--- src/rtl/cmos_ram_arbiter_if.sv ---
// cmos_ram_arbiter_if
//   Bus bundle between the CMOS RAM arbiter, its two requesters (game CPU and
//   host maintenance port) and the 1024x4 CMOS RAM.
//   cpu_*  : CPU request/ack handshake, address, write data, read data, wprot
//   host_* : host request/ack handshake, address, write data, read data,
//            plus host_clr_dirty pulse and the dirty status flag
//   ram_*  : registered RAM strobes/address/data out, RAM read data in
//   Modports: slave = arbiter side, master = requesters + RAM side.
interface cmos_ram_arbiter_if;
  logic       cpu_req;
  logic       cpu_we;
  logic [9:0] cpu_addr;
  logic [3:0] cpu_wdata;
  logic       cpu_wprot;
  logic       cpu_ack;
  logic [3:0] cpu_rdata;

  logic       host_req;
  logic       host_we;
  logic [9:0] host_addr;
  logic [3:0] host_wdata;
  logic       host_ack;
  logic [3:0] host_rdata;
  logic       host_clr_dirty;
  logic       dirty;

  logic       ram_cs;
  logic       ram_we;
  logic [9:0] ram_addr;
  logic [3:0] ram_din;
  logic [3:0] ram_dout;

  modport slave (
    input  cpu_req, cpu_we, cpu_addr, cpu_wdata, cpu_wprot,
    output cpu_ack, cpu_rdata,
    input  host_req, host_we, host_addr, host_wdata, host_clr_dirty,
    output host_ack, host_rdata, dirty,
    output ram_cs, ram_we, ram_addr, ram_din,
    input  ram_dout
  );

  modport master (
    output cpu_req, cpu_we, cpu_addr, cpu_wdata, cpu_wprot,
    input  cpu_ack, cpu_rdata,
    output host_req, host_we, host_addr, host_wdata, host_clr_dirty,
    input  host_ack, host_rdata, dirty,
    input  ram_cs, ram_we, ram_addr, ram_din,
    output ram_dout
  );
endinterface

--- src/rtl/cmos_ram_arbiter.sv ---
// cmos_ram_arbiter
//   Shares the 1024x4 battery-backed CMOS RAM between the game CPU and the host
//   maintenance port. One access at a time through IDLE->ISSUE->READ->DONE
//   (4 cycles per access, RAM read latency of one cycle). CPU has priority but
//   the host is guaranteed a slot after MAX_CPU_BURST consecutive CPU grants.
//   CPU writes below PROTECT_LIMIT are dropped (still acked) while cpu_wprot=1.
//   A dirty flag records unblocked CPU writes since the last host_clr_dirty.
// Ports
//   clk   : system clock, rising edge
//   reset : asynchronous active-high reset
//   bus   : cmos_ram_arbiter_if.slave (CPU, host and RAM signals)
module cmos_ram_arbiter #(
  parameter logic [3:0] MAX_CPU_BURST = 4'd4,
  parameter logic [9:0] PROTECT_LIMIT = 10'h100
) (
  input logic             clk,
  input logic             reset,
  cmos_ram_arbiter_if.slave bus
);

  typedef enum logic [1:0] {
    IDLE  = 2'd0,
    ISSUE = 2'd1,
    READ  = 2'd2,
    DONE  = 2'd3
  } state_t;

  state_t     state_r;
  logic [3:0] burst_cnt_r;
  logic       win_host_r;
  logic       win_we_r;
  logic       win_live_r;   // access actually reached the RAM (not write-protected)
  logic       cpu_ack_r;
  logic [3:0] cpu_rdata_r;
  logic       host_ack_r;
  logic [3:0] host_rdata_r;
  logic       dirty_r;
  logic       ram_cs_r;
  logic       ram_we_r;
  logic [9:0] ram_addr_r;
  logic [3:0] ram_din_r;

  logic       any_req_s;
  logic       grant_host_s;
  logic       sel_we_s;
  logic [9:0] sel_addr_s;
  logic [3:0] sel_wdata_s;
  logic       blocked_s;
  logic       set_dirty_s;

  // Winner selection and write-protect decode for the IDLE sampling edge.
  always_comb begin
    any_req_s    = bus.cpu_req | bus.host_req;
    grant_host_s = 1'b0;
    sel_we_s     = 1'b0;
    sel_addr_s   = 10'd0;
    sel_wdata_s  = 4'd0;
    blocked_s    = 1'b0;
    // Host wins when the CPU is idle or has used up its burst allowance.
    if (bus.host_req && (!bus.cpu_req || (burst_cnt_r >= MAX_CPU_BURST))) begin
      grant_host_s = 1'b1;
    end else begin
      grant_host_s = 1'b0;
    end
    if (grant_host_s) begin
      sel_we_s    = bus.host_we;
      sel_addr_s  = bus.host_addr;
      sel_wdata_s = bus.host_wdata;
      blocked_s   = 1'b0;
    end else begin
      sel_we_s    = bus.cpu_we;
      sel_addr_s  = bus.cpu_addr;
      sel_wdata_s = bus.cpu_wdata;
      blocked_s   = bus.cpu_we & bus.cpu_wprot & (bus.cpu_addr < PROTECT_LIMIT);
    end
  end

  // Dirty is set by a completed CPU write that really reached the RAM.
  always_comb begin
    if ((state_r == READ) && !win_host_r && win_we_r && win_live_r) begin
      set_dirty_s = 1'b1;
    end else begin
      set_dirty_s = 1'b0;
    end
  end

  // Access sequencer: arbitration, RAM strobes, read capture and ack pulses.
  always_ff @(posedge clk or posedge reset) begin
    if (reset) begin
      state_r      <= IDLE;
      burst_cnt_r  <= 4'd0;
      win_host_r   <= 1'b0;
      win_we_r     <= 1'b0;
      win_live_r   <= 1'b0;
      cpu_ack_r    <= 1'b0;
      cpu_rdata_r  <= 4'd0;
      host_ack_r   <= 1'b0;
      host_rdata_r <= 4'd0;
      ram_cs_r     <= 1'b0;
      ram_we_r     <= 1'b0;
      ram_addr_r   <= 10'd0;
      ram_din_r    <= 4'd0;
    end else begin
      case (state_r)
        IDLE: begin
          if (any_req_s) begin
            win_host_r <= grant_host_s;
            win_we_r   <= sel_we_s;
            win_live_r <= ~blocked_s;
            ram_cs_r   <= ~blocked_s;
            ram_we_r   <= sel_we_s & ~blocked_s;
            ram_addr_r <= sel_addr_s;
            ram_din_r  <= sel_wdata_s;
            // Only CPU grants made while the host waits count toward the burst.
            if (grant_host_s || !bus.host_req) begin
              burst_cnt_r <= 4'd0;
            end else begin
              burst_cnt_r <= burst_cnt_r + 4'd1;
            end
            state_r <= ISSUE;
          end else begin
            burst_cnt_r <= 4'd0;
            state_r     <= IDLE;
          end
        end
        ISSUE: begin
          // RAM latches the access on this edge; strobes drop for the next cycle.
          ram_cs_r <= 1'b0;
          ram_we_r <= 1'b0;
          state_r  <= READ;
        end
        READ: begin
          if (win_host_r) begin
            host_ack_r <= 1'b1;
            if (!win_we_r) begin
              host_rdata_r <= bus.ram_dout;
            end
          end else begin
            cpu_ack_r <= 1'b1;
            if (!win_we_r) begin
              cpu_rdata_r <= bus.ram_dout;
            end
          end
          state_r <= DONE;
        end
        DONE: begin
          // Requests are ignored here so a requester can drop req after ack.
          cpu_ack_r  <= 1'b0;
          host_ack_r <= 1'b0;
          state_r    <= IDLE;
        end
        default: begin
          cpu_ack_r  <= 1'b0;
          host_ack_r <= 1'b0;
          ram_cs_r   <= 1'b0;
          ram_we_r   <= 1'b0;
          state_r    <= IDLE;
        end
      endcase
    end
  end

  // Dirty flag: a same-cycle set beats host_clr_dirty.
  always_ff @(posedge clk or posedge reset) begin
    if (reset) begin
      dirty_r <= 1'b0;
    end else if (set_dirty_s) begin
      dirty_r <= 1'b1;
    end else if (bus.host_clr_dirty) begin
      dirty_r <= 1'b0;
    end else begin
      dirty_r <= dirty_r;
    end
  end

  assign bus.cpu_ack    = cpu_ack_r;
  assign bus.cpu_rdata  = cpu_rdata_r;
  assign bus.host_ack   = host_ack_r;
  assign bus.host_rdata = host_rdata_r;
  assign bus.dirty      = dirty_r;
  assign bus.ram_cs     = ram_cs_r;
  assign bus.ram_we     = ram_we_r;
  assign bus.ram_addr   = ram_addr_r;
  assign bus.ram_din    = ram_din_r;

endmodule

--- src/flat_wrapper.sv ---
// flat-port wrapper written by rule: the top's interface ports become plain ports
module cmos_ram_arbiter_flat 
#(
  parameter logic [3:0] MAX_CPU_BURST = 4'd4,
  parameter logic [9:0] PROTECT_LIMIT = 10'h100
)
  (clk, reset, bus_cpu_req, bus_cpu_we, bus_cpu_addr, bus_cpu_wdata, bus_cpu_wprot, bus_cpu_ack, bus_cpu_rdata, bus_host_req, bus_host_we, bus_host_addr, bus_host_wdata, bus_host_clr_dirty, bus_host_ack, bus_host_rdata, bus_dirty, bus_ram_cs, bus_ram_we, bus_ram_addr, bus_ram_din, bus_ram_dout);
  cmos_ram_arbiter_if bus_i ();
  input logic clk;
  input logic reset;
  input wire logic [$bits(bus_i.cpu_req)-1:0] bus_cpu_req;
  input wire logic [$bits(bus_i.cpu_we)-1:0] bus_cpu_we;
  input wire logic [$bits(bus_i.cpu_addr)-1:0] bus_cpu_addr;
  input wire logic [$bits(bus_i.cpu_wdata)-1:0] bus_cpu_wdata;
  input wire logic [$bits(bus_i.cpu_wprot)-1:0] bus_cpu_wprot;
  output wire logic [$bits(bus_i.cpu_ack)-1:0] bus_cpu_ack;
  output wire logic [$bits(bus_i.cpu_rdata)-1:0] bus_cpu_rdata;
  input wire logic [$bits(bus_i.host_req)-1:0] bus_host_req;
  input wire logic [$bits(bus_i.host_we)-1:0] bus_host_we;
  input wire logic [$bits(bus_i.host_addr)-1:0] bus_host_addr;
  input wire logic [$bits(bus_i.host_wdata)-1:0] bus_host_wdata;
  input wire logic [$bits(bus_i.host_clr_dirty)-1:0] bus_host_clr_dirty;
  output wire logic [$bits(bus_i.host_ack)-1:0] bus_host_ack;
  output wire logic [$bits(bus_i.host_rdata)-1:0] bus_host_rdata;
  output wire logic [$bits(bus_i.dirty)-1:0] bus_dirty;
  output wire logic [$bits(bus_i.ram_cs)-1:0] bus_ram_cs;
  output wire logic [$bits(bus_i.ram_we)-1:0] bus_ram_we;
  output wire logic [$bits(bus_i.ram_addr)-1:0] bus_ram_addr;
  output wire logic [$bits(bus_i.ram_din)-1:0] bus_ram_din;
  input wire logic [$bits(bus_i.ram_dout)-1:0] bus_ram_dout;
  assign bus_i.cpu_req = bus_cpu_req;
  assign bus_i.cpu_we = bus_cpu_we;
  assign bus_i.cpu_addr = bus_cpu_addr;
  assign bus_i.cpu_wdata = bus_cpu_wdata;
  assign bus_i.cpu_wprot = bus_cpu_wprot;
  assign bus_cpu_ack = bus_i.cpu_ack;
  assign bus_cpu_rdata = bus_i.cpu_rdata;
  assign bus_i.host_req = bus_host_req;
  assign bus_i.host_we = bus_host_we;
  assign bus_i.host_addr = bus_host_addr;
  assign bus_i.host_wdata = bus_host_wdata;
  assign bus_i.host_clr_dirty = bus_host_clr_dirty;
  assign bus_host_ack = bus_i.host_ack;
  assign bus_host_rdata = bus_i.host_rdata;
  assign bus_dirty = bus_i.dirty;
  assign bus_ram_cs = bus_i.ram_cs;
  assign bus_ram_we = bus_i.ram_we;
  assign bus_ram_addr = bus_i.ram_addr;
  assign bus_ram_din = bus_i.ram_din;
  assign bus_i.ram_dout = bus_ram_dout;
  cmos_ram_arbiter #(.MAX_CPU_BURST(MAX_CPU_BURST), .PROTECT_LIMIT(PROTECT_LIMIT)) u_core (.clk(clk), .reset(reset), .bus(bus_i));
endmodule
--- config.mk ---
export PLATFORM = asap7
export DESIGN_NAME = cmos_ram_arbiter_flat
export DESIGN_NICKNAME = d
export VERILOG_FILES = /design/src/rtl/cmos_ram_arbiter_if.sv /design/src/rtl/cmos_ram_arbiter.sv /design/src/flat_wrapper.sv
export SDC_FILE = /design/constraint.sdc
export NUM_CORES = 1
export LEC_CHECK = 0
export CAP_MARGIN = 20
export CORE_MARGIN = 1
export CORE_UTILIZATION = 50
export CORNER = WC
export DETAILED_ROUTE_END_ITERATION = 16
export DONT_BUFFER_PORTS = 1
export PLACE_DENSITY = 0.68
export SYNTH_ARGS = -nofsm -noshare
export SYNTH_HDL_FRONTEND = slang
export SYNTH_SLANG_ARGS = --single-unit
--- constraint.sdc ---
# times in ps, capacitances in fF
create_clock -name clk -period 510 [get_ports clk]
set_input_delay 102 -clock clk [delete_from_list [all_inputs] [get_ports clk]]
set_output_delay 102 -clock clk [all_outputs]
set_load 2 [all_outputs]
==> metrics.cfg, run 1 <==
[critical_path]
endpoint=u_core.bus.ram_we$_DFFE_PP0P_
reg2reg_to=u_core.bus.ram_we$_DFFE_PP0P_
crit_buf_inv=1
cp-start-kind=register
end_kind=register
ff2ff_path_depth=5
path_max_fanout=33
critPathTopFamily=flip-flops
path_cells=AND2x4, OAI21x1, BUFx5, AO21x1, OAI22x1
required_ps=557
r2r_slack_ps=134
crit_type=reg -> reg
cp_slowest_cell=DFFASRHQNx1
path_depth=5
timing.rr.start=u_core.state_r[0]$_DFF_PP0_
worstSetupStartpoint=u_core.state_r[0]$_DFF_PP0_
crit_arrival_ps=424
slowest_delay_ps=131

[timing]
drv_slew=0
final-hold-violation-count=0
worstMarginPinSlew_ps=225
setup_violations=0
rsz0062_at_grt=false
max_freq_mhz=2660
fin_skew_ps=7.33
setup_tns_ps=0
max-slew-margin-rel=0.297
period_share=0.738
fin_crit_ps=376

[global_route]
grt_pass1_wl_um=783
grt-ovfl-total=0
grt_max_degree=36
grt_pass1_vias=1656
track_usage=0.0713

[floorplanning]
core_area_sq_um=51.2
io_pins=67
die_area_sq_um=86.9
die_w_um=9.32
rows=26
initial_utilization=0.524
die_h_um=9.32

[finish]
fin_nets=266
drive_above_1_share=0.194
nFillCells=268
layout_common_cells=DFFASRHQNx1 (35), TIEHIx1 (35), INVx1 (34)
antenna_cells=0
area_delta_synth_final_pct=10.7

[clock_tree]
post-cts-setup-buffers=0
h-tree-depth=2
postCtsHoldBufs=0
numClockSinks=35
clockRootBuffer=BUFx2
cts_buffers=5
clkTransAtPathRegs_ps=50
clock_latency_ps=75
clock_path_buffers=2
cts_tree=done
cts_resized=0

[yosys]
yosysWarnings=1
synth_seq_area_share=0.495
postSynthCellCount=192
synth-seq-cells=35
synth.area.top_cells=DFFASRHQNx1 (50%), OA21x2 (9.5%), NAND2x1 (7.5%)
synth_top_cell_by_area=DFFASRHQNx1
yosysUniqueCellTypes=23
synth_area_sq_um=26.8
avgSynthCellArea_sq_um=0.140
synth_top_area_frac=0.495

[pwr]
total_power_mw=0.300
ir_drop_uv=2110
leakage_nw=236
power_density_mw_per_mm2=10100

[placed_design]
globalplace.congestion=0.560
dp_hpwl_um=374
portBuffers=0

[routing]
drt_pass1_iterations=2
via_per_inst=6.19
routed_wirelength_um=485
drt_iter0_drc=7
drc=0
ant_nets=0
routedWlPerCell_um=1.74
via_count=1728

[run]
cap_violations=0

[hold_path]
min_from=bus_ram_dout[3]
hold_path_class=in -> reg

[status]
status=complete, no violations

## final cells by class
type / instances / area (sq um) / area share
clock buffers: 7 / 0.744 / 0.0251
clock inverters: 1 / 0.0729 / 0.00246
inverters: 36 / 1.60 / 0.0541
multi-input cells: 110 / 10.7 / 0.359
flip-flops and latches: 35 / 13.3 / 0.447
well taps: 52 / 1.52 / 0.0511
tie cells: 35 / 1.53 / 0.0516
repair buffers: 3 / 0.262 / 0.00885
## per-layer routing
metal,GRT usage,routed length [um],share of wire
M7,0,0,0
M6,0,0,0
M5,0.0372,38,0.078
M4,0.0333,56,0.12
M3,0.124,202,0.42
M2,0.161,187,0.39
## through the flow
stage,hold slack (ps),cells,utilization,setup slack (ps),cell area [sq um]
6_report,25.2,279,0.579,134,29.7
3_3_place_gp,84.5,270,0.562,146,28.8
2_1_floorplan,79.2,226,-,183,28.3
3_5_place_dp,83.9,270,0.562,138,28.8
4_1_cts,0.110,278,0.578,135,29.6
5_1_grt,16.5,279,0.579,127,29.7
## where the power goes
| part | switching, mW | internal (mW) |
|---|---|---|
| combinational | 0.0672 | 0.0596 |
| clock | 0.0206 | 0.0201 |
| sequential | 0.0240 | 0.108 |
## how the worst min path moves through the flow
| stage | end | slack [ps] | cells past startpoint |
|---|---|---|---|
| finish | u_core.bus.cpu_rdata[3]$_DFFE_PP0P_ | 25 | 1 |
| global route | u_core.bus.cpu_rdata[3]$_DFFE_PP0P_ | 17 | 1 |
| CTS | u_core.bus.dirty$_DFFE_PP0P_ | 0.1 | 1 |
| detailed placement | u_core.win_live_r$_DFFE_PP0P_ | 84 | 1 |
| global placement | u_core.win_live_r$_DFFE_PP0P_ | 84 | 1 |
| floorplan | u_core.bus.dirty$_DFFE_PP0P_ | 79 | 1 |
## synthesized netlist by cell type
master       instances
OAI21x1              6
BUFx2                1
AND2x4               1
BUFx6f               6
AND4x1               3
OA21x2              25
AND2x2               2
NAND2x1             23
OR4x1                2
OAI22x1              1
INVx1               35
DFFASRHQNx1         35
BUFx3                2
NAND2x2              2
TIEHIx1              1
OR3x1                1
AOI21x1              3
OR5x1                1
XOR2x2               1
AO21x1              20
AND3x1              19
BUFx4f               1
INVx2                1
## sequential cells by signal, summed over array words and instances, names as in the netlist, 2 cells and up
register and cells:
u_core.bus.ram_din 4, u_core.state_r 2, u_core.bus.ram_addr 10, u_core.burst_cnt_r 3
u_core.bus.cpu_rdata 4, u_core.bus.host_rdata 4
## worst register-to-register path: stages (launching register included)
cell and delay (ps):
DFFASRHQNx1 131, AND2x4 52, OAI21x1 18, BUFx5 64, AO21x1 59, OAI22x1 26
## logic make-up after synthesis
| family | count (synthesis) | synth area share |
|---|---|---|
| other | 1 | 0.00163 |
| flip-flops | 35 | 0.495 |
| AO/OA/AOI/OAI | 55 | 0.205 |
| AND/OR/NAND/NOR | 54 | 0.187 |
| XOR/XNOR | 1 | 0.00598 |
| buffers and inverters | 46 | 0.106 |
No activity file was read; power rests on OpenSTA's default activity.
==> inputs of run 2 (changes only) <==
--- a/config.mk
+++ b/config.mk
@@ -5,6 +5,7 @@
 export SDC_FILE = /design/constraint.sdc
 export NUM_CORES = 1
 export LEC_CHECK = 0
+export ABC_AREA = 1
 export CAP_MARGIN = 20
 export CORE_MARGIN = 1
 export CORE_UTILIZATION = 50
==> constraint.sdc (replaced) <==
# times in ps, capacitances in fF
create_clock -name clk -period 385 [get_ports clk]
set_input_delay 77 -clock clk [delete_from_list [all_inputs] [get_ports clk]]
set_output_delay 77 -clock clk [all_outputs]
set_load 2 [all_outputs]
==> metrics.cfg, run 2 <==
[routing]
routed_wirelength_um=509
routedWlPerCell_um=1.53
via_count=1946
m4_length_um=57
drt_pass1_iterations=2
drc=0
wl_m2_um=173
via_per_inst=5.86
wl_m3_um=239
drt_iter0_drc=44
ant_nets=0

[pwr]
total_power_mw=0.428
leakage_nw=269
seq_power_share=0.381
clock_power_share=0.115
internal_power_mw=0.236
p_sw_frac=0.447
ir_drop_uv=2930
power_density_mw_per_mm2=12400
power_frac_comb=0.503
p_switching_mw=0.192

[timing]
worstMarginPinSlew_ps=226
setup_tns_ps=0
final-hold-violation-count=0
hold_slack_ps=13.0
max-slew-margin-rel=0.292
rsz0062_at_grt=false
fin_crit_ps=370
setup_violations=0
period_share=0.961
timing.final.ws_setup_ps=15.0
fin_skew_ps=8.46
drv_slew=0
max_freq_mhz=2700

[clock_tree]
cts_tree=done
h-tree-depth=2
clock_latency_ps=78
clockRootBuffer=BUFx2
numClockSinks=35
clkTransAtPathRegs_ps=53
cts_buffers=5
clock_path_buffers=2
cts_resized=0

[global_route]
grt-ovfl-total=0
grt_max_degree=36
track_usage=0.0733
grt_pass1_vias=1908
grt_pass1_wl_um=837

[floorplanning]
die_area_sq_um=91.4
rows=27
io_pins=67
core_area_sq_um=54.7
die_w_um=9.56
die_h_um=9.56
initial_utilization=0.522

[critical_path]
timing.rr.start=u_core.state_r[0]$_DFF_PP0_
path_max_fanout=5
required_ps=459
r2r_slack_ps=15
crit_type=reg -> reg
ff2ff_path_depth=6
reg2reg_to=u_core.bus.host_rdata[2]$_DFFE_PP0P_
end_kind=register
crit_arrival_ps=444
cp-start-kind=register

[finish]
multi_input_comb_area_sq_um=12.4
final_cells=332
layout_common_cells=OAI21x1 (49), BUFx2 (43), INVx1 (39)
antenna_cells=0
largest_reg_flops=10
drive_above_1_share=0.205
area_delta_synth_final_pct=20.5
post-route-util=0.629
seq_area_sq_um=13.3
stdcell_area_sq_um=34.4
nFillCells=289
fin_nets=317
layout_commonest_cell=OAI21x1

[placed_design]
globalplace.congestion=0.524
dp_hpwl_um=374
placed_cells=289
dpl_cell_area_sq_um=31.1
dp_slack_ps=18.4
portBuffers=0

[hold_path]
hold_path_class=in -> reg
min_to=u_core.bus.ram_we$_DFFE_PP0P_
min_from=bus_host_req
holdPathStages=3

[run]
cap_violations=0

[yosys]
yosysUniqueCellTypes=22
async_flop_share=1.00
avgSynthCellArea_sq_um=0.141
postSynthCellCount=203
synth_area_sq_um=28.6
yosysMostFrequentCell=OAI21x1
synth_seq_area_share=0.465
synth_top_area_frac=0.465
synth-seq-cells=35
synth.area.top_cells=DFFASRHQNx1 (46%), OAI21x1 (20%), NAND2x1 (8.0%)
ys_top_cells_by_count=OAI21x1 (49), INVx1 (40), DFFASRHQNx1 (35), NAND2x1 (26), NOR2x1 (25)
synth_top_cell_by_area=DFFASRHQNx1
ys.flop_type=DFFASRHQNx1
yosysWarnings=1

[status]
status=complete, no violations

run 2: changes by cell type after synthesis, sizes merged, moves of 3 or more:
| cell | delta |
|---|---|
| BUF | -4 |
| INV | +7 |
| AND3 | -19 |
| OAI21 | +43 |
| OA21 | -23 |
| AND4 | -3 |
| NOR2 | +26 |
| AO21 | -17 |
run 2: timing repair:
item | 4_1_cts | 5_1_grt
setup buffers | 0 | 2
hold buffers | 32 | 1
hold endpoints to repair | 21 | 1
endpoints found under the setup margin | 0 | 1
run 2: layer usage:
metal / up-vias / GRT usage / share of wire
M1: 736 / - / -
M2: 1045 / 0.141 / 0.34
M3: 120 / 0.144 / 0.47
M4: 45 / 0.0423 / 0.11
M5: 0 / 0.0341 / 0.077
M6: 0 / 0 / 0
M7: - / 0 / 0
run 2: final cells by class:
cell class              instances  area share
inverters                      43      0.0585
multi-input cells             118       0.361
repair buffers                 39      0.0835
clock buffers                   7      0.0178
flip-flops and latches         35       0.386
tie cells                      35      0.0445
clock inverters                 1     0.00297
well taps                      54      0.0458
run 2: worst max path at each step:
stage | from | to | slack [ps] | cells past startpoint
after floorplan | u_core.state_r[0]$_DFF_PP0_ | u_core.bus.ram_addr[7]$_DFFE_PP0P_ | 41 | 6
after global placement | u_core.state_r[0]$_DFF_PP0_ | u_core.bus.host_rdata[0]$_DFFE_PP0P_ | 27 | 6
after detailed placement | u_core.state_r[0]$_DFF_PP0_ | u_core.bus.host_rdata[2]$_DFFE_PP0P_ | 18 | 6
after CTS | u_core.burst_cnt_r[2]$_DFFE_PP0P_ | u_core.bus.ram_addr[2]$_DFFE_PP0P_ | 11 | 6
after global routing | u_core.state_r[0]$_DFF_PP0_ | u_core.bus.host_rdata[2]$_DFFE_PP0P_ | 1 | 6
final | u_core.state_r[0]$_DFF_PP0_ | u_core.bus.host_rdata[2]$_DFFE_PP0P_ | 15 | 6
run 2: cell families (layout without fill, tap and decap cells):
family / after synthesis / in the layout / synth area share
buffers and inverters: 49 / 90 / 0.0985
other: 1 / 35 / 0.00153
DFF: 35 / 35 / 0.465
xor gates and xnor gates: 1 / 1 / 0.00562
AOI/OAI and AO/OA: 60 / 60 / 0.243
and+or+nand+nor: 57 / 57 / 0.186
run 2: critical path, stage by stage (launching register included):
cell and delay, ps:
DFFASRHQNx1 130, INVx1 51, NOR2x1 35, NAND2x1 50, INVx1 33, NAND2x1 43
OAI21x1 25
run 2: power by group through the flow:
stage	clock network, mW	registers [mW]	logic [mW]
6_report	0.0494	0.163	0.216
5_1_grt	0.0525	0.166	0.228
4_1_cts	0.0497	0.164	0.216
3_5_place_dp	0	0.167	0.206
3_3_place_gp	0	0.166	0.205
2_1_floorplan	0	0.163	0.194
==> inputs of run 3 (changes only) <==
==> constraint.sdc (replaced) <==
# times in ps, capacitances in fF
create_clock -name clk -period 400 [get_ports clk]
set_input_delay 80 -clock clk [delete_from_list [all_inputs] [get_ports clk]]
set_output_delay 80 -clock clk [all_outputs]
set_load 2 [all_outputs]
==> metrics.cfg, run 3 (synthesis results as in run 2) <==
[clock_tree]
numClockSinks=35
h-tree-depth=2
cts_tree=done
clock_latency_ps=78
postCtsHoldBufs=30
clockRootBuffer=BUFx2
clock_path_buffers=2
post-cts-setup-buffers=0
clkTransAtPathRegs_ps=50
cts_buffers=5
cts_resized=0

[routing]
ant_nets=0
drc=0
routedWlPerCell_um=1.50
via_per_inst=5.65
routed_wirelength_um=494
drt_pass1_iterations=3
via_count=1859
drt_iter0_drc=57

[timing]
setup_violations=0
setup_tns_ps=0
hold_slack_ps=7.39
fin_crit_ps=386
max-slew-margin-rel=0.280
drv_slew=0
rsz0062_at_grt=false
timing.final.ws_setup_ps=14.4
final-hold-violation-count=0
max_freq_mhz=2590
period_share=0.964
fin_skew_ps=8.68
worstMarginPinSlew_ps=230

[run]
cap_violations=0

[finish]
largest_reg_flops=10
layout_commonest_cell=OAI21x1
layout_common_cells=OAI21x1 (49), BUFx2 (41), INVx1 (39)
drive_above_1_share=0.196
final_cells=329
fin_nets=314
antenna_cells=0
area_delta_synth_final_pct=19.7

[critical_path]
crit_type=reg -> reg
end_kind=register
path_max_fanout=11
timing.rr.start=u_core.state_r[0]$_DFF_PP0_
cp-start-kind=register
required_ps=453
crit_arrival_ps=439
worstSetupStartpoint=u_core.state_r[0]$_DFF_PP0_

[global_route]
track_usage=0.0723
grt_max_degree=36
grt_pass1_wl_um=822
grt_pass1_vias=1890
grt-ovfl-total=0

[floorplanning]
rows=27
initial_utilization=0.522
core_area_sq_um=54.7
io_pins=67
die_w_um=9.56
die_h_um=9.56
die_area_sq_um=91.4

[hold_path]
hold_path_class=in -> reg
min_from=bus_host_clr_dirty

[pwr]
total_power_mw=0.426
leakage_nw=266
power_density_mw_per_mm2=12500
ir_drop_uv=3000

[status]
status=complete, no violations

[placed_design]
portBuffers=0
dp_slack_ps=33.6
placed_cells=289
dp_hpwl_um=372
globalplace.congestion=0.521

## run 3: cell count changes in the layout (fill, tap and decap cells not counted), sizes merged
| cell | delta |
|---|---|
| BUF | -3 |
## run 3: cell type report
| cell class | instances | area [sq um] |
|---|---|---|
| multi-input combinational | 118 | 12.4 |
| timing repair buffer | 36 | 2.64 |
| fill | 309 | 20.5 |
| clock buffer | 7 | 0.612 |
| clock inverter | 1 | 0.102 |
| tap | 54 | 1.57 |
| tie | 35 | 1.53 |
| sequential | 35 | 13.3 |
| inverter | 43 | 2.01 |
## run 3: final timing paths
path,end,slack [ps],depth (start not counted)
hold reg to reg,u_core.bus.ram_cs$_DFFE_PP0P_,84,1
max in group asynchronous,u_core.burst_cnt_r[1]$_DFFE_PP0P_,322,1
min in group asynchronous,u_core.bus.ram_addr[2]$_DFFE_PP0P_,22,1
setup reg to reg,u_core.bus.ram_addr[7]$_DFFE_PP0P_,14,6
hold / removal,u_core.bus.dirty$_DFFE_PP0P_,7,2
setup / recovery,u_core.bus.ram_addr[7]$_DFFE_PP0P_,14,6
## run 3: worst max-delay path, stage by stage, from the launching register on
cell and delay [ps]:
DFFASRHQNx1 124, NAND2x2 41, NOR2x2 29, BUFx2 76, OAI21x1 35, OAI21x1 22, BUFx2 30
## run 3: metrics by stage
step                instance area [sq um]  utilization
global placement                     31.1        0.569
global route                         34.2        0.625
detailed placement                   31.1        0.569
floorplan                            30.0            -
CTS                                  34.0        0.622
finish                               34.2        0.625
## run 3: power breakdown
group          switching, mW  internal (mW)  leakage [nW]
logic                  0.140         0.0810           173
registers             0.0190          0.138          81.5
clock network         0.0277         0.0198          10.7
## run 3: metal layers
layer	vias to the layer above	wire, um	GRT usage
M1	730	-	-
M2	989	172	0.139
M5	0	37	0.0360
M4	41	54	0.0404
M3	99	229	0.141
M6	0	0	0
M7	-	0	0
